<file path="config.mk">
export PLATFORM = ihp-sg13g2
export DESIGN_NAME = sensor_input_conditioner
export DESIGN_NICKNAME = d
export VERILOG_FILES = /design/src/rtl/sensor_pkg.sv /design/src/rtl/sensor_debounce_channel.sv /design/src/rtl/sensor_input_conditioner.sv
export SDC_FILE = /design/constraint.sdc
export NUM_CORES = 1
export LEC_CHECK = 0
export ABC_CLOCK_PERIOD_IN_PS = 1000
export BUFFER_PORTS_ARGS = -buffer_cell sg13g2_buf_4
export CORE_ASPECT_RATIO = 0.6
export CORE_MARGIN = 18
export CORE_UTILIZATION = 52
export DETAILED_ROUTE_END_ITERATION = 10
export PLACE_DENSITY = 0.89
export SYNTH_ARGS = -nofsm -noshare
export SYNTH_HDL_FRONTEND = slang
export SYNTH_SLANG_ARGS = --single-unit
</file>
<file path="constraint.sdc">
create_clock -name clock -period 1 [get_ports clock]
set_clock_uncertainty 0.05 [all_clocks]
set_input_delay 0.2 -clock clock [delete_from_list [all_inputs] [get_ports clock]]
set_output_delay 0.2 -clock clock [all_outputs]
set_load 0.02 [all_outputs]
</file>
<file path="src/rtl/sensor_pkg.sv">
// Shared definitions for the irrigation sensor front end: channel indices,
// debounce state encoding and the water-level plausibility rule.
package sensor_pkg;

    localparam int N_SENSORS      = 6;

    localparam int SNS_LOW_WATER  = 0;
    localparam int SNS_MID_WATER  = 1;
    localparam int SNS_HIGH_WATER = 2;
    localparam int SNS_EARTH_HUM  = 3;
    localparam int SNS_AIR_HUM    = 4;
    localparam int SNS_LOW_TEMP   = 5;

    typedef enum logic {
        STABLE   = 1'b0,
        CHANGING = 1'b1
    } deb_state_t;

    // A higher float switch can only be wet when every switch below it is wet too.
    function automatic logic water_conflict(input logic low, input logic mid, input logic high);
        return (high & ~mid) | (mid & ~low) | (high & ~low);
    endfunction

endpackage

</file>
<file path="src/rtl/sensor_debounce_channel.sv">
// One debounced sensor bit: a STABLE/CHANGING FSM stepped by the sample tick.
// Glitch counting and the sticky chatter flag exist only with SENSOR_CHATTER_DETECT_EN.
module sensor_debounce_channel
    import sensor_pkg::*;
#(
    parameter int DEBOUNCE_TICKS = 4
`ifdef SENSOR_CHATTER_DETECT_EN
    ,
    parameter int CHATTER_LIMIT  = 8
`endif
) (
    input  logic clock,
    input  logic reset_n,
    input  logic sync_bit,
    input  logic sample_tick,
    output logic filtered_bit,
    output logic commit,
    output logic chatter,
    output logic changing
);

    localparam int CNT_W = $clog2(DEBOUNCE_TICKS + 1);
    localparam logic [CNT_W-1:0] LAST_CNT = CNT_W'(DEBOUNCE_TICKS - 1);

    deb_state_t       state_q, state_d;
    logic [CNT_W-1:0] count_q, count_d;
    logic             filtered_q, filtered_d;
    logic             differs;
    logic             reject;

    assign differs = sync_bit ^ filtered_q;

    always_ff @(posedge clock or negedge reset_n) begin
        if (!reset_n) begin
            state_q    <= STABLE;
            count_q    <= '0;
            filtered_q <= 1'b0;
        end else begin
            state_q    <= state_d;
            count_q    <= count_d;
            filtered_q <= filtered_d;
        end
    end

    always_comb begin
        state_d    = state_q;
        count_d    = count_q;
        filtered_d = filtered_q;
        if (commit) begin
            state_d    = STABLE;
            count_d    = '0;
            filtered_d = sync_bit;
        end else if (reject) begin
            state_d = STABLE;
            count_d = '0;
        end else if (sample_tick && differs) begin
            if (state_q == STABLE) begin
                state_d = CHANGING;
                count_d = CNT_W'(1);
            end else begin
                count_d = count_q + CNT_W'(1);
            end
        end
    end

    // A single-tick debounce commits straight out of STABLE.
    always_comb begin
        commit = sample_tick & differs &
                 (((state_q == STABLE) && (DEBOUNCE_TICKS == 1)) ||
                  ((state_q == CHANGING) && (count_q == LAST_CNT)));
        reject = sample_tick & ~differs & (state_q == CHANGING);
    end

    assign filtered_bit = filtered_q;
    assign changing     = (state_q == CHANGING);

`ifdef SENSOR_CHATTER_DETECT_EN
    localparam logic [4:0] LIMIT = 5'(CHATTER_LIMIT);

    logic [3:0] glitch_q;
    logic       chatter_q;

    always_ff @(posedge clock or negedge reset_n) begin
        if (!reset_n) begin
            glitch_q  <= '0;
            chatter_q <= 1'b0;
        end else begin
            if (commit) begin
                glitch_q <= '0;
            end else if (reject && (glitch_q != 4'hF)) begin
                glitch_q <= glitch_q + 4'd1;
            end
            if (reject && (({1'b0, glitch_q} + 5'd1) >= LIMIT)) begin
                chatter_q <= 1'b1;
            end
        end
    end

    assign chatter = chatter_q;
`else
    assign chatter = 1'b0;
`endif

endmodule

</file>
<file path="src/rtl/sensor_input_conditioner.sv">
// Sensor front end: two-flop synchronizers, sample-tick prescaler, per-channel
// debounce, change pulse and water-switch conflict flag. Option: SENSOR_CHATTER_DETECT_EN.
module sensor_input_conditioner
    import sensor_pkg::*;
#(
    parameter int PRESCALE       = 1000,
    parameter int DEBOUNCE_TICKS = 4
`ifdef SENSOR_CHATTER_DETECT_EN
    ,
    parameter int CHATTER_LIMIT  = 8
`endif
) (
    input  logic                 clock,
    input  logic                 reset_n,
    input  logic [N_SENSORS-1:0] raw_sensors,
    output logic [N_SENSORS-1:0] filtered_sensors,
    output logic                 sensors_changed,
    output logic                 conflicting_values,
    output logic                 sample_tick,
    output logic [N_SENSORS-1:0] chatter_fault,
    output logic [N_SENSORS-1:0] debounce_state
);

    localparam int PS_W = (PRESCALE > 1) ? $clog2(PRESCALE) : 1;
    localparam logic [PS_W-1:0] PS_LAST = PS_W'(PRESCALE - 1);

    logic [N_SENSORS-1:0] sync1_q, sync2_q;
    logic [N_SENSORS-1:0] commit_vec;
    logic [PS_W-1:0]      ps_q, ps_d;
    logic                 tick_q;
    logic                 changed_q;

    always_ff @(posedge clock or negedge reset_n) begin
        if (!reset_n) begin
            sync1_q <= '0;
            sync2_q <= '0;
        end else begin
            sync1_q <= raw_sensors;
            sync2_q <= sync1_q;
        end
    end

    assign ps_d = (ps_q == PS_LAST) ? '0 : ps_q + PS_W'(1);

    // The tick flop tracks the counter's next value so it is high exactly
    // while the counter sits at PRESCALE-1, and low throughout reset.
    always_ff @(posedge clock or negedge reset_n) begin
        if (!reset_n) begin
            ps_q   <= '0;
            tick_q <= 1'b0;
        end else begin
            ps_q   <= ps_d;
            tick_q <= (ps_d == PS_LAST);
        end
    end

    assign sample_tick = tick_q;

    for (genvar i = 0; i < N_SENSORS; i++) begin : g_ch
        sensor_debounce_channel #(
            .DEBOUNCE_TICKS (DEBOUNCE_TICKS)
`ifdef SENSOR_CHATTER_DETECT_EN
            ,
            .CHATTER_LIMIT  (CHATTER_LIMIT)
`endif
        ) u_ch (
            .clock        (clock),
            .reset_n      (reset_n),
            .sync_bit     (sync2_q[i]),
            .sample_tick  (tick_q),
            .filtered_bit (filtered_sensors[i]),
            .commit       (commit_vec[i]),
            .chatter      (chatter_fault[i]),
            .changing     (debounce_state[i])
        );
    end

    // Commits land on the same edge as the filtered update, so one pulse covers all channels.
    always_ff @(posedge clock or negedge reset_n) begin
        if (!reset_n) begin
            changed_q <= 1'b0;
        end else begin
            changed_q <= |commit_vec;
        end
    end

    assign sensors_changed    = changed_q;
    assign conflicting_values = water_conflict(filtered_sensors[SNS_LOW_WATER],
                                               filtered_sensors[SNS_MID_WATER],
                                               filtered_sensors[SNS_HIGH_WATER]);

endmodule

</file>
<file path="ihp-sg13g2_excerpts/config.mk">
# From ihp-sg13g2/config.mk (excerpt)
# The design's config.mk overrides what is set with ?=.
export DONT_USE_CELLS += \
sg13g2_lgcp_1 \
sg13g2_sighold \
sg13g2_slgcp_1 \
sg13g2_dfrbp_2
export IO_PLACER_V ?= Metal2
export IO_PLACER_H ?= Metal3
export CORE_MARGIN ?= 17.5
export PLACE_DENSITY ?= 0.65
export MIN_ROUTING_LAYER    ?= Metal2
export MAX_ROUTING_LAYER    ?= Metal5
</file>
<file path="ihp-sg13g2_excerpts/tech.lef">
# From ihp-sg13g2/lef/sg13g2_tech.lef (excerpt)
LAYER Metal2
  TYPE ROUTING ;
  DIRECTION VERTICAL ;
  PITCH 0.48 ;
  WIDTH 0.20 ;
END Metal2
LAYER Metal3
  TYPE ROUTING ;
  DIRECTION HORIZONTAL ;
  PITCH 0.42 ;
  WIDTH 0.20 ;
END Metal3
LAYER Metal4
  TYPE ROUTING ;
  DIRECTION VERTICAL ;
  PITCH 0.48 ;
  WIDTH 0.20 ;
END Metal4
LAYER Metal5
  TYPE ROUTING ;
  DIRECTION HORIZONTAL ;
  PITCH 0.42 ;
  WIDTH 0.20 ;
END Metal5
# From ihp-sg13g2/lef/sg13g2_stdcell.lef (excerpt)
SITE CoreSite
  CLASS CORE ;
  SIZE 0.48 BY 3.78 ;
END CoreSite
</file>
<file path="ihp-sg13g2_excerpts/setRC.tcl">
# From ihp-sg13g2/setRC.tcl (excerpt)
# kohm/um and pF/um, for estimates until the routed wires are extracted.
set_layer_rc -layer Metal2 -resistance 2.53519E-03 -capacitance 1.69121E-04
set_layer_rc -layer Metal3 -resistance 1.54329E-03 -capacitance 1.82832E-04
set_layer_rc -layer Metal4 -resistance 6.31424E-04 -capacitance 1.66454E-04
set_layer_rc -layer Metal5 -resistance 6.84051E-04 -capacitance 8.57431E-05
set_wire_rc -signal -resistance 2.07259E-03 -capacitance 1.73072E-04
set_wire_rc -clock -resistance 2.48603E-03 -capacitance 1.44812E-04
</file>
<file path="ihp-sg13g2_excerpts/cells.lib">
/* Parts of the Liberty data used for synthesis and timing (excerpt, values as in the source).
   Cells: for some kinds of gate, the type with the most instances after synthesis of the first run.
   Some cells of the worst setup path after synthesis of the first run are included. Delay tables
   are given for some arcs of that path, cut to the rows and columns near its slews and loads. Where
   several tables fit an arc's edges, the slowest sets its delay; tables that set no delay on this
   path are left out. Other cells, attributes and tables are omitted. */
/* ihp-sg13g2/lib/sg13g2_stdcell_typ_1p20V_25C.lib */
library (sg13g2_stdcell_typ_1p20V_25C) {
  delay_model : table_lookup;
  capacitive_load_unit (1,pf);
  leakage_power_unit : "1pW";
  time_unit : "1ns";
  voltage_unit : "1V";
  nom_temperature : 25;
  nom_voltage : 1.2;
  operating_conditions (sg13g2_stdcell_typ_1p20V_25C) {
    process : 1;
    temperature : 25;
    voltage : 1.2;
  }
  lu_table_template (TIMING_DELAY_7x7ds1) {
    variable_1 : input_net_transition;
    variable_2 : total_output_net_capacitance;
  }
  cell (sg13g2_buf_1) {
    area : 7.2576;
    cell_leakage_power : 110.317;
    pin (X) {
      direction : "output";
      function : "A";
    }
    pin (A) {
      direction : "input";
      capacitance : 0.00226339;
      rise_capacitance : 0.00229273;
      fall_capacitance : 0.00223405;
    }
  }
  cell (sg13g2_dfrbpq_1) {
    area : 48.9888;
    cell_leakage_power : 510.516;
    pin (Q) {
      direction : "output";
      function : "IQ";
      timing () {
        related_pin : "CLK";
        timing_sense : non_unate;
        timing_type : rising_edge;
        cell_rise (TIMING_DELAY_7x7ds1) {
          index_1 ("0.0186, 0.0966");
          index_2 ("0.001, 0.0234");
          values ( \
            "0.156312, 0.221556", \
            "0.193883, 0.259702" \
          );
        }
      }
    }
    pin (CLK) {
      direction : "input";
      capacitance : 0.00276968;
      rise_capacitance : 0.00296935;
      fall_capacitance : 0.00253673;
    }
    pin (D) {
      direction : "input";
      capacitance : 0.00141962;
      rise_capacitance : 0.00140953;
      fall_capacitance : 0.00142972;
    }
    pin (RESET_B) {
      direction : "input";
      capacitance : 0.00508666;
      rise_capacitance : 0.00509659;
      fall_capacitance : 0.00507838;
    }
    ff (IQ,IQN) {
      clear : "RESET_B'";
      clocked_on : "CLK";
      next_state : "D";
    }
  }
  cell (sg13g2_inv_1) {
    area : 5.4432;
    cell_leakage_power : 63.0032;
    pin (Y) {
      direction : "output";
      function : "!(A)";
    }
    pin (A) {
      direction : "input";
      capacitance : 0.00286745;
      rise_capacitance : 0.0029192;
      fall_capacitance : 0.00281571;
    }
  }
  cell (sg13g2_mux2_1) {
    area : 18.144;
    pin (X) {
      direction : "output";
      function : "(!S*A0)+(S*A1)";
      timing () {
        related_pin : "S";
        timing_sense : negative_unate;
        timing_type : combinational;
        when : "(A0 * !A1)";
        cell_fall (TIMING_DELAY_7x7ds1) {
          index_1 ("0.0186, 0.0966");
          index_2 ("0.001, 0.0234");
          values ( \
            "0.138607, 0.204684", \
            "0.171992, 0.237997" \
          );
        }
      }
    }
    pin (A0) {
      direction : "input";
      capacitance : 0.00278055;
      rise_capacitance : 0.00282301;
      fall_capacitance : 0.00273808;
    }
    pin (A1) {
      direction : "input";
      capacitance : 0.00288461;
      rise_capacitance : 0.0029269;
      fall_capacitance : 0.00284232;
    }
    pin (S) {
      direction : "input";
      capacitance : 0.00505031;
      rise_capacitance : 0.00509659;
      fall_capacitance : 0.00500403;
    }
  }
  cell (sg13g2_nand4_1) {
    area : 10.8864;
    pin (Y) {
      direction : "output";
      function : "!(A*B*C*D)";
      timing () {
        related_pin : "D";
        timing_sense : negative_unate;
        timing_type : combinational;
        cell_fall (TIMING_DELAY_7x7ds1) {
          index_1 ("0.0966, 0.174");
          index_2 ("0.001, 0.0234, 0.039");
          values ( \
            "0.108794, 0.289985, 0.412895", \
            "0.1265, 0.313436, 0.436884" \
          );
        }
      }
    }
    pin (A) {
      direction : "input";
      capacitance : 0.00287103;
      rise_capacitance : 0.00290247;
      fall_capacitance : 0.00283958;
    }
    pin (B) {
      direction : "input";
      capacitance : 0.00301034;
      rise_capacitance : 0.00310698;
      fall_capacitance : 0.00291369;
    }
    pin (C) {
      direction : "input";
      capacitance : 0.00302907;
      rise_capacitance : 0.00313842;
      fall_capacitance : 0.00291972;
    }
    pin (D) {
      direction : "input";
      capacitance : 0.00299934;
      rise_capacitance : 0.00312127;
      fall_capacitance : 0.00287742;
    }
  }
  cell (sg13g2_nor2_2) {
    area : 10.8864;
    pin (Y) {
      direction : "output";
      function : "!(A+B)";
      timing () {
        related_pin : "A";
        timing_sense : negative_unate;
        timing_type : combinational;
        cell_rise (TIMING_DELAY_7x7ds1) {
          index_1 ("0.0966, 0.174");
          index_2 ("0.001, 0.0234");
          values ( \
            "0.0627281, 0.136898", \
            "0.0745904, 0.16073" \
          );
        }
      }
    }
    pin (A) {
      direction : "input";
      capacitance : 0.00580332;
      rise_capacitance : 0.0057576;
      fall_capacitance : 0.00584904;
    }
    pin (B) {
      direction : "input";
      capacitance : 0.00560432;
      rise_capacitance : 0.00575112;
      fall_capacitance : 0.00545751;
    }
  }
  cell (sg13g2_o21ai_1) {
    area : 9.072;
    cell_leakage_power : 126.64;
    pin (Y) {
      direction : "output";
      function : "!((A1+A2)*B1)";
    }
    pin (A1) {
      direction : "input";
      capacitance : 0.00337155;
      rise_capacitance : 0.00346418;
      fall_capacitance : 0.00327892;
    }
    pin (A2) {
      direction : "input";
      capacitance : 0.0033406;
      rise_capacitance : 0.00352754;
      fall_capacitance : 0.00315366;
    }
    pin (B1) {
      direction : "input";
      capacitance : 0.00320963;
      rise_capacitance : 0.00329962;
      fall_capacitance : 0.00311964;
    }
  }
  cell (sg13g2_xor2_1) {
    area : 14.5152;
    pin (X) {
      direction : "output";
      function : "(A^B)";
      timing () {
        related_pin : "B";
        timing_sense : positive_unate;
        timing_type : combinational;
        when : "!A";
        cell_rise (TIMING_DELAY_7x7ds1) {
          index_1 ("0.0186, 0.0966, 0.174");
          index_2 ("0.001, 0.0234, 0.039");
          values ( \
            "0.0748588, 0.203347, 0.292217", \
            "0.106176, 0.236836, 0.326459", \
            "0.127468, 0.258204, 0.347816" \
          );
        }
      }
    }
    pin (A) {
      direction : "input";
      capacitance : 0.00574527;
      rise_capacitance : 0.00581365;
      fall_capacitance : 0.00567688;
    }
    pin (B) {
      direction : "input";
      capacitance : 0.00513561;
      rise_capacitance : 0.00521677;
      fall_capacitance : 0.00505445;
    }
  }
}
</file>
# [Cells and area after synthesis of the first run, for the excerpt's cell types]
[synth_cells_by_type] cell_type="dfrbpq_1" count=54 area_um2=2645.4
[synth_cells_by_type] cell_type="buf_1" count=21 area_um2=152.4
[synth_cells_by_type] cell_type="inv_1" count=20 area_um2=108.9
[synth_cells_by_type] cell_type="o21ai_1" count=18 area_um2=163.3
[synth_cells_by_type] cell_type="nand4_1" count=13 area_um2=141.5
[synth_cells_by_type] cell_type="xor2_1" count=7 area_um2=101.6
[synth_cells_by_type] cell_type="mux2_1" count=6 area_um2=108.9
[synth_cells_by_type] cell_type="nor2_2" count=1 area_um2=10.9
[synth_cells_by_type] cell_type="types not in the excerpt (17)" count=107 area_um2=997.8
[synth_cells_by_type] cell_type="all cells" count=247 area_um2=4430.6

# [Worst setup path after synthesis of the first run, arc by arc]
# No wires, ideal clock.
[synth_path_start] kind="reg2reg" launch_clk_at_ns=0.0000
[synth_arcs] cell_type="dfrbpq_1" arc="CLK->Q" edge_in_out="rise->rise" in_slew_ns=0.0000 fanout=5 output_load_pF=0.0163 arc_delay_ns=0.1919
[synth_arcs] cell_type="xor2_1" arc="B->X" edge_in_out="rise->rise" in_slew_ns=0.0759 fanout=3 output_load_pF=0.0113 arc_delay_ns=0.1577
[synth_arcs] cell_type="nand4_1" arc="D->Y" edge_in_out="rise->fall" in_slew_ns=0.1218 fanout=3 output_load_pF=0.0122 arc_delay_ns=0.2059
[synth_arcs] cell_type="nor2_2" arc="A->Y" edge_in_out="fall->rise" in_slew_ns=0.1704 fanout=2 output_load_pF=0.0086 arc_delay_ns=0.1032
[synth_arcs] cell_type="mux2_1" arc="S->X" edge_in_out="rise->fall" in_slew_ns=0.0693 fanout=1 output_load_pF=0.0014 arc_delay_ns=0.1616
[synth_capture] t_arrival_ns=0.8202 required_ns=0.8281 setup_slack_ns=0.0079

==> impl_metrics.json, run 1 <==
{
  "setup-tns-final_ps": -30.6,
  "tritoncts.num_buffers": 9,
  "rr_endpoint": "g_ch[1].u_ch.filtered_bit",
  "post-place-ws_ps": -45.4,
  "violations": "negative setup slack",
  "postPlaceCellArea_mm2": 0.00498,
  "timing.critical_path.cells": "xor2_1 > nand4_1 > nor2_2 > mux2_1",
  "yosys.area.top_type_share": 0.597,
  "final_cell_area_mm2": 0.00546,
  "reg2reg_setup_slack_ps": -20,
  "place.detailed.hpwl_mm": 5.34,
  "coreArea_mm2": 0.00807,
  "post-route-min-period_ps": 1020,
  "wire_length_of_the_first_global_routing_pass_mm": 11.7,
  "crit_path_top_delay_cell": "sg13g2_dfrbpq_1",
  "drt_drc_violations_left": 0,
  "setup_viol_count_final": 3,
  "top_level_ports": 29,
  "numClockSinks": 54,
  "cp_data_required_time_ps": 1070,
  "post_synth_instance_area_mm2": 0.00443,
  "critical-path-max-stage-delay_ps": 210,
  "tritoncts_clock_tree": "done",
  "syn_avg_cell_area_um2": 17.9,
  "crit_arrival_ps": 1090,
  "layout_worst_path_cycle_share": 1.02,
  "wl_per_cell_um": 24.0,
  "critical_path_peak_fanout": 3,
  "result_of_the_run": "finished with violations",
  "post_route_cells_drive_above_1_share": 0.205,
  "crit_path_start_kind": "register",
  "multi_input_area_mm2": 0.00153,
  "design_power_total_uw": 3800,
  "die_area_mm2": 0.0167,
  "final-instance-count-excl-fill": 322,
  "rsz0062_at_grt": "yes",
  "vias": 1959,
  "synth_cell_types": 25,
  "max_slew.worst_pin.slew_ps": 220,
  "taps": 0,
  "final-hold-violation-count": 0,
  "drt-vias-per-instance": 6.08,
  "vdd_ir_drop_max_mv": 6.25,
  "timing.critical_path.to_type": "register",
  "std_cell_rows": 18,
  "yosys-top-cells-count": "sg13g2_dfrbpq_1 (54), sg13g2_buf_1 (21), sg13g2_inv_1 (20)",
  "ctsRootBufferMaster": "sg13g2_buf_4",
  "slew_headroom": 0.912,
  "path_class": "reg -> reg",
  "netlist_top_cells_area": "sg13g2_dfrbpq_1 (60%), sg13g2_o21ai_1 (3.7%), sg13g2_a21oi_1 (3.5%), sg13g2_buf_1 (3.4%), sg13g2_nand4_1 (3.2%)",
  "first_global_vias": 1933,
  "maxCapViolCount": 0,
  "path_depth": 4,
  "synth_seq_cells": 54,
  "groute.usage.overall": 0.0640,
  "peak_freq_mhz": 980,
  "dieWidth_um": 155,
  "reg2reg_from": "sync2_q[1]",
  "drt-total-wl_mm": 7.74,
  "drt-initial-drc-count": 137,
  "numnets_final": 330,
  "timing.critical_path.max_delay_family": "simple AND/OR/NAND/NOR gates",
  "initial_core_util": 0.549,
  "synth.yosys.warnings": 1,
  "pins_over_their_fanout_limit": 0,
  "worst_setup_path_startpoint": "sync2_q[1]",
  "yosysSeqAreaShare": 0.597,
  "antenna_cells_inserted": 0,
  "ant_nets": 0,
  "io_buffer_count": 22,
  "critical_path_end": "g_ch[1].u_ch.filtered_bit",
  "cts.htree.levels": 3,
  "register_area_mm2": 0.00266,
  "final_critical_path_setup_slack_ps": -20.5,
  "power_per_cell_area_mw_per_mm2": 695,
  "number_of_antenna_violations_at_the_first_check_in_global_routing": 0,
  "synthDominantAreaCellType": "sg13g2_dfrbpq_1",
  "firstDrtPassIters": 4,
  "fillers": 373,
  "synth_cells": 247,
  "synthFlopType": "sg13g2_dfrbpq_1",
  "worst_hold_path_type": "reg -> reg",
  "timing.reg2reg.worst_path_depth": 4,
  "dp_cells": 290,
  "place.gp.congestion": 0.471,
  "synth_most_common_cell": "sg13g2_dfrbpq_1",
  "final_max_slew_viol_count": 0,
  "area_growth_syn_to_layout_pct": 23.3,
  "clockBufferDepth": 2,
  "clk-insertion-delay-late_ps": 230,
  "total_leakage_power_uw": 0.201,
  "worstPathBufferInverterCount": 0,
  "clock_pin_slew_on_the_worst_setup_and_hold_paths_ps": 50,
  "die_height_um": 108,
  "grt_max_degree": 9,
  "grt-ovfl-total": 0
}
per-stage QoR:
stage,util,hold WS (ps)
detailed placement,0.618,134
CTS,0.657,148
floorplan,-,134
global placement,0.618,134
global route,0.677,149
finish,0.677,147
worst min path at each step:
stage | from | end | cells past startpoint
6_report | sync1_q[5] | sync2_q[5] | 0
5_1_grt | reset_n | g_ch[0].u_ch.count_q[0] | 2
4_1_cts | sync1_q[5] | sync2_q[5] | 0
3_5_place_dp | sync1_q[2] | sync2_q[2] | 0
3_3_place_gp | sync1_q[5] | sync2_q[5] | 0
2_1_floorplan | sync1_q[0] | sync2_q[0] | 0
area by class of cell:
type	count	share of cell area
flip-flops and latches	54	0.486
multi-input cells	150	0.280
repair buffers	81	0.180
clock buffers	9	0.0239
inverters	20	0.0199
tie cells	6	0.00797
clock inverters	2	0.00199
state kept, by name (all words and copies together), names as in the netlist:
name and count:
g_ch.u_ch.filtered_bit 6, sample_tick 1, g_ch.u_ch.changing 6, sync2_q 6, sync1_q 6, g_ch.u_ch.count_q 18, ps_q 10, sensors_changed 1
report_power, final:
| part | switching [µW] | internal, µW | total, µW |
|---|---|---|---|
| Clock | 439 | 338 | 777 |
| Sequential | 6.21 | 2900 | 2910 |
| Combinational | 60.0 | 51.7 | 112 |
| Total | 506 | 3290 | 3800 |
timing repair:
item / CTS / global route
pin swaps: 3 / 13
hold buffers: 6 / 0
setup buffers: 2 / 14
gates resized for setup: 13 / 11
endpoints found under the hold margin: 6 / 0
setup endpoints to repair: 7 / 20
layout by cell type, fill, tap and decap left out, types with 11 or more instances in the layout:
cell and n:
sg13g2_nand4_1 13, sg13g2_nor2_1 12, sg13g2_nand3_1 11, sg13g2_buf_4 33
sg13g2_buf_1 32, sg13g2_nand2_1 16, sg13g2_and2_1 11, sg13g2_a21oi_1 16
sg13g2_o21ai_1 18, sg13g2_inv_1 22, sg13g2_dfrbpq_1 48
logic make-up after synthesis:
family / Yosys count / synth area share
simple gates: 89 / 0.180
flops: 54 / 0.597
buf+inv: 42 / 0.0622
compound gates: 41 / 0.0872
xor+xnor: 13 / 0.0426
mux: 7 / 0.0291
other cells: 1 / 0.00164
layer usage:
metal / track usage / wire, µm
Metal2: 0.169 / 4110
Metal3: 0.0957 / 3180
Metal4: 0.00261 / 450
Metal5: 0 / 0
No activity file was read; power rests on OpenSTA's default activity.
==> inputs of run 2 (changes only) <==
ABC_AREA = 1   (was not set)
CORE_UTILIZATION = 35   (was 52)
PLACE_DENSITY = 0.67   (was 0.89)
==> run 2 against run 1 <==
Compared with the run above:
- the run now ends clean
- global-route usage shrank 2.1 points
- critical path depth grew 3
- largest power group unchanged
- highest routed layer unchanged
- die area grew 28%
==> impl_metrics.json, run 2 <==
{
  "clock_pin_slew_on_the_worst_setup_and_hold_paths_ps": 30,
  "syn_avg_cell_area_um2": 18.2,
  "vdd_ir_drop_max_mv": 10.5,
  "number_of_antenna_violations_at_the_first_check_in_global_routing": 0,
  "io_buffer_count": 22,
  "dominant_combinational_cell_family_by_area_after_synthesis": "simple AND/OR/NAND/NOR gates",
  "coreArea_mm2": 0.0117,
  "max_slew.worst_pin.slew_ps": 234,
  "die_area_mm2": 0.0214,
  "post_synthesis_share_of_cell_area_spent_on_xor_and_xnor_gates": 0.0312,
  "area_growth_syn_to_layout_pct": 22.6,
  "uppermost_routed_layer": "Metal4",
  "drt-initial-drc-count": 89,
  "maxCapViolCount": 0,
  "place.detailed.hpwl_mm": 4.87,
  "metal2Wirelength_mm": 3.36,
  "groute.usage.overall": 0.0430,
  "post_route_cells_drive_above_1_share": 0.220,
  "synthDominantAreaCellType": "sg13g2_dfrbpq_1",
  "first_global_vias": 1784,
  "top_level_ports": 29,
  "critical_path_peak_fanout": 4,
  "timing.critical_path.to_type": "register",
  "result_of_the_run": "complete, no violations",
  "drt_drc_violations_left": 0,
  "peak_freq_mhz": 1010,
  "die_height_um": 121,
  "crit_arrival_ps": 980,
  "register_area_mm2": 0.00266,
  "amount_of_wire_on_metal4_after_detailed_routing_um": 20,
  "layout_worst_path_cycle_share": 0.985,
  "tritoncts_clock_tree": "done",
  "fillers": 700,
  "power_per_cell_area_mw_per_mm2": 812,
  "critical-path-max-stage-delay_ps": 190,
  "final_max_slew_viol_count": 0,
  "biggestRegsByFlops": "g_ch.u_ch.count_q: 18 flops, ps_q: 10 flops",
  "yosys-top-cells-count": "sg13g2_dfrbpq_1 (54), sg13g2_nand2_1 (38), sg13g2_nor2_1 (22)",
  "wl_per_cell_um": 21.5,
  "slew_headroom": 0.907,
  "ant_nets": 0,
  "timing.critical_path.cells": "nand2_2 > nor3_2 > buf_1 > nand3_1 > nand2b_1 > nand3_1 > nor3_2",
  "largest_register_ffs": 18,
  "fraction_of_synthesized_area_in_multiplexers": 0.0173,
  "reg2reg_setup_slack_ps": 10,
  "worstPathBufferInverterCount": 1,
  "pwr-share-comb": 0.019,
  "antenna_cells_inserted": 0,
  "clockBufferDepth": 2,
  "yosys.area_share.simple": 0.187,
  "initial_core_util": 0.358,
  "clk-insertion-delay-late_ps": 170,
  "clock_power_share": 0.280,
  "ctsRootBufferMaster": "sg13g2_buf_8",
  "grt-ovfl-total": 0,
  "power.internal_uw": 3620,
  "synth.yosys.warnings": 1,
  "drt-vias-per-instance": 5.47,
  "total_leakage_power_uw": 0.440,
  "cts-hold-fix-buffers": 0,
  "firstDrtPassIters": 4,
  "layout.cells.most_common": "sg13g2_dfrbpq_1",
  "std_cell_rows": 22,
  "setup_viol_count_final": 0,
  "worst_hold_path_type": "in -> reg",
  "taps": 0,
  "utilization": 0.439,
  "cp_data_required_time_ps": 1000,
  "post-route-min-period_ps": 985,
  "cts.htree.levels": 3,
  "pins_over_their_fanout_limit": 0,
  "synthFlopType": "sg13g2_dfrbpq_1",
  "multi_input_area_mm2": 0.00134,
  "post_synth_instance_area_mm2": 0.00419,
  "crit_path_start_kind": "register",
  "registers.top_by_ff_count": "g_ch.u_ch.count_q",
  "place.gp.congestion": 0.467,
  "yosysSeqAreaShare": 0.631,
  "synth_compound_area_frac": 0.0714,
  "metal3RoutedLength_mm": 3.06,
  "total_switching_power_uw": 550,
  "grt_max_degree": 9,
  "crit_path_top_delay_cell": "sg13g2_dfrbpq_2",
  "final-hold-violation-count": 0,
  "numClockSinks": 54,
  "wire_length_of_the_first_global_routing_pass_mm": 10.3,
  "synth_seq_cells": 54,
  "path_class": "reg -> reg",
  "netlist_top_cells_area": "sg13g2_dfrbpq_1 (63%), sg13g2_nand2_1 (6.6%), sg13g2_nor2_1 (3.8%), sg13g2_o21ai_1 (3.5%), sg13g2_buf_1 (3.1%)",
  "setup-tns-final_ps": 0,
  "dieWidth_um": 177,
  "synth_most_common_cell": "sg13g2_dfrbpq_1",
  "tritoncts.num_buffers": 9,
  "synth_cells": 230,
  "commonest_cells_after_routing_fill_and_taps_aside": "sg13g2_dfrbpq_1 (47), sg13g2_buf_1 (41), sg13g2_nand2_1 (34)",
  "rsz0062_at_grt": "yes",
  "synth_cell_types": 24,
  "drt-total-wl_mm": 6.44,
  "netSwitchingFraction": 0.132,
  "numnets_final": 308,
  "timing.critical_path.max_delay_family": "simple AND/OR/NAND/NOR gates",
  "vias": 1640,
  "yosys.area.top_type_share": 0.631,
  "seq_power_share": 0.701
}
run 2: layer usage:
layer | global-route usage | vias up
Metal5 | 0 | -
Metal4 | 0 | 0
Metal3 | 0.0778 | 6
Metal2 | 0.0961 | 724
Metal1 | - | 910
run 2: repair_timing:
| item | in CTS | in global routing |
|---|---|---|
| setup endpoints to repair | 6 | 18 |
| endpoints found under the hold margin | 0 | 0 |
| pin swaps | 3 | 5 |
| setup buffers | 3 | 7 |
| gates resized for setup | 2 | 24 |
run 2: kinds of logic after synthesis:
kind of cell,count (synthesis)
mux,4
other cells,1
flops,54
simple gates,93
compound gates,32
xor+xnor,9
buf+inv,37
run 2: worst register-to-register path, stage by stage (launching register included):
cell and delay (ps):
sg13g2_dfrbpq_2 190, sg13g2_nand2_2 60, sg13g2_nor3_2 130, sg13g2_buf_1 100, sg13g2_nand3_1 80, sg13g2_nand2b_1 70, sg13g2_nand3_1 100, sg13g2_nor3_2 70
run 2: cell type report:
type | instances | share of cell area
inverters | 18 | 0.0198
flip-flops and latches | 54 | 0.518
clock buffers | 9 | 0.0413
clock inverters | 2 | 0.00212
repair buffers | 73 | 0.150
multi-input cells | 138 | 0.260
tie cells | 6 | 0.00848
run 2: path summary, 6_finish.rpt:
| kind | from | endpoint | cells past startpoint |
|---|---|---|---|
| hold reg to reg | sync1_q[1] | sync2_q[1] | 0 |
| max in group asynchronous | reset_n | ps_q[0] | 2 |
| min in group asynchronous | reset_n | sync1_q[1] | 1 |
| hold / removal | raw_sensors[2] | sync1_q[2] | 1 |
| setup reg to reg | ps_q[0] | sample_tick | 7 |
| setup / recovery | ps_q[0] | sample_tick | 7 |
run 2: metrics by stage:
stage	setup WS [ps]	std cells	hold WS (ps)	cell area, µm²	total power (µW)
2_1_floorplan	17.0	235	134	4230	2970
3_3_place_gp	-11.4	280	134	4740	3020
3_5_place_dp	-9.47	280	134	4740	3020
4_1_cts	6.87	294	49.0	4990	4190
5_1_grt	-86.5	300	42.4	5130	4280
6_report	14.6	300	61.9	5130	4170
run 2: power groups by stage:
stage	Clock [µW]	Sequential, µW	Combinational [µW]
floorplan	0	2950	23.5
global placement	0	2950	77.8
detailed placement	0	2950	78.3
CTS	1190	2920	78.9
global route	1280	2920	87.1
finish	1170	2920	79.4
==> inputs of run 3 (changes only) <==
SETUP_SLACK_MARGIN = 0.05   (was not set)
==> run 3 against run 2 <==
Compared with the run above:
- the run now ends with negative setup slack unresolved
- die area is the same
- worst setup slack lost 28 ps
- core utilization grew 0.59 points
- sequential power is essentially flat
- sequential share of layout area shrank 0.62 points
- first-iteration DRC count grew 29%
- highest routed layer unchanged
- non-clock buffer count shrank 1
- wire length grew 0.75%
==> impl_metrics.json, run 3 (synthesis gave the netlist of run 2 again) <==
{
  "result_of_the_run": "finished with violations",
  "violations": "negative setup slack",
  "setup-tns-final_ps": -13.5,
  "wl_per_cell_um": 21.3,
  "top_level_ports": 29,
  "largest_register_ffs": 18,
  "tritoncts.num_buffers": 9,
  "final-hold-violation-count": 0,
  "peak_freq_mhz": 987,
  "power_per_cell_area_mw_per_mm2": 819,
  "critical_path_peak_fanout": 3,
  "ctsRootBufferMaster": "sg13g2_buf_8",
  "cts.htree.levels": 3,
  "coreArea_mm2": 0.0117,
  "timing.critical_path.to_type": "register",
  "place.detailed.hpwl_mm": 4.82,
  "tritoncts_clock_tree": "done",
  "postPlaceCellArea_mm2": 0.00470,
  "clk-insertion-delay-late_ps": 180,
  "dieWidth_um": 177,
  "holdCritStartpoint": "raw_sensors[4]",
  "commonest_cells_after_routing_fill_and_taps_aside": "sg13g2_dfrbpq_1 (45), sg13g2_buf_1 (41), sg13g2_nand2_1 (31)",
  "numClockSinks": 54,
  "utilization": 0.445,
  "rr_endpoint": "sample_tick",
  "layout_worst_path_cycle_share": 1.01,
  "maxCapViolCount": 0,
  "post-route-min-period_ps": 1010,
  "numnets_final": 307,
  "first_global_vias": 1761,
  "grt-ovfl-total": 0,
  "grt_max_degree": 9,
  "std_cell_rows": 22,
  "setup_viol_count_final": 1,
  "drt-initial-drc-count": 115,
  "crit_path_start_kind": "register",
  "total_leakage_power_uw": 0.433,
  "vdd_ir_drop_max_mv": 13.1,
  "max_slew.worst_pin.slew_ps": 253,
  "layout.cells.most_common": "sg13g2_dfrbpq_1",
  "wire_length_of_the_first_global_routing_pass_mm": 10.4,
  "slew_headroom": 0.899,
  "clock_pin_slew_on_the_worst_setup_and_hold_paths_ps": 30,
  "rsz0062_at_grt": "yes",
  "worst_hold_path_type": "in -> reg",
  "taps": 0,
  "place.gp.congestion": 0.485,
  "cp_data_required_time_ps": 1000,
  "drt_drc_violations_left": 0,
  "timing.reg2reg.worst_path_depth": 7,
  "fillers": 708,
  "final_cell_area_mm2": 0.00520,
  "crit_arrival_ps": 1010,
  "worstHoldPathCells": 1,
  "post-place-ws_ps": -40.3,
  "die_height_um": 121,
  "antenna_cells_inserted": 0,
  "vias": 1671,
  "clockBufferDepth": 2,
  "final_critical_path_setup_slack_ps": -13.5,
  "post_route_cells_drive_above_1_share": 0.257,
  "registers.top_by_ff_count": "g_ch.u_ch.count_q",
  "groute.usage.overall": 0.0441,
  "firstDrtPassIters": 4,
  "path_class": "reg -> reg",
  "die_area_mm2": 0.0214,
  "final_max_slew_viol_count": 0,
  "ant_nets": 0,
  "area_growth_syn_to_layout_pct": 24.2,
  "hold-path-endpoint": "sync1_q[4]",
  "design_power_total_uw": 4260,
  "initial_core_util": 0.358,
  "reg2reg_setup_slack_ps": -10,
  "pins_over_their_fanout_limit": 0,
  "io_buffer_count": 22,
  "drt-total-wl_mm": 6.49,
  "biggestRegsByFlops": "g_ch.u_ch.count_q: 18 flops, ps_q: 10 flops",
  "number_of_antenna_violations_at_the_first_check_in_global_routing": 0,
  "reg2reg_from": "ps_q[1]",
  "drt-vias-per-instance": 5.50
}
## run 3: cell count changes in the layout (fill, tap and decap cells not counted), sizes merged
cell,previous run,this run
buf,82,86
## run 3: layer usage
metal	wire, µm	up-vias	global-route usage	part of all wire
Metal5	0	-	0	0
Metal4	31	0	0	0.0048
Metal3	3100	9	0.0767	0.48
Metal2	3360	748	0.103	0.52
Metal1	-	914	-	-
## run 3: area by class of cell
type | count | area [µm²] | share of cell area
flip-flops and latches | 54 | 2660 | 0.512
clock buffers | 14 | 249 | 0.0478
repair buffers | 72 | 777 | 0.149
clock inverters | 2 | 10.9 | 0.00209
tie cells | 6 | 43.5 | 0.00837
multi-input cells | 138 | 1360 | 0.262
inverters | 18 | 102 | 0.0195
## run 3: metrics by stage
stage               cells  hold WS [ps]
floorplan             235           134
global placement      270           135
detailed placement    270           134
CTS                   295          46.2
global route          304          36.4
finish                304          58.5
## run 3: power breakdown
group / switching, µW / internal, µW / total (µW)
Sequential: 5.64 / 2920 / 2920
Combinational: 47.7 / 33.7 / 81.4
Clock: 531 / 725 / 1260
## run 3: timing repair
item,CTS,global route
pin swaps,15,23
setup endpoints to repair,11,24
resized for setup,10,23
cloned,0,0
setup buffers,10,13
hold buffers,0,0
## run 3: worst max-delay path: stages (launching register included)
cell and delay [ps]:
sg13g2_dfrbpq_2 190, sg13g2_nand2_2 60, sg13g2_nor3_2 130, sg13g2_buf_2 110, sg13g2_nand2_1 60, sg13g2_nand2b_1 50
sg13g2_nand3_1 120, sg13g2_nor3_2 100
## run 3: worst max-delay path by stage
stage | start | to | slack, ps | depth (start not counted)
after floorplan | ps_q[0] | sample_tick | 40 | 6
after global placement | sync2_q[0] | g_ch[0].u_ch.filtered_bit | 3 | 6
after detailed placement | sync2_q[0] | g_ch[0].u_ch.filtered_bit | -40 | 6
after CTS | sync2_q[0] | g_ch[0].u_ch.filtered_bit | -10 | 6
after global routing | ps_q[1] | sample_tick | -130 | 7
final | ps_q[1] | sample_tick | -10 | 7
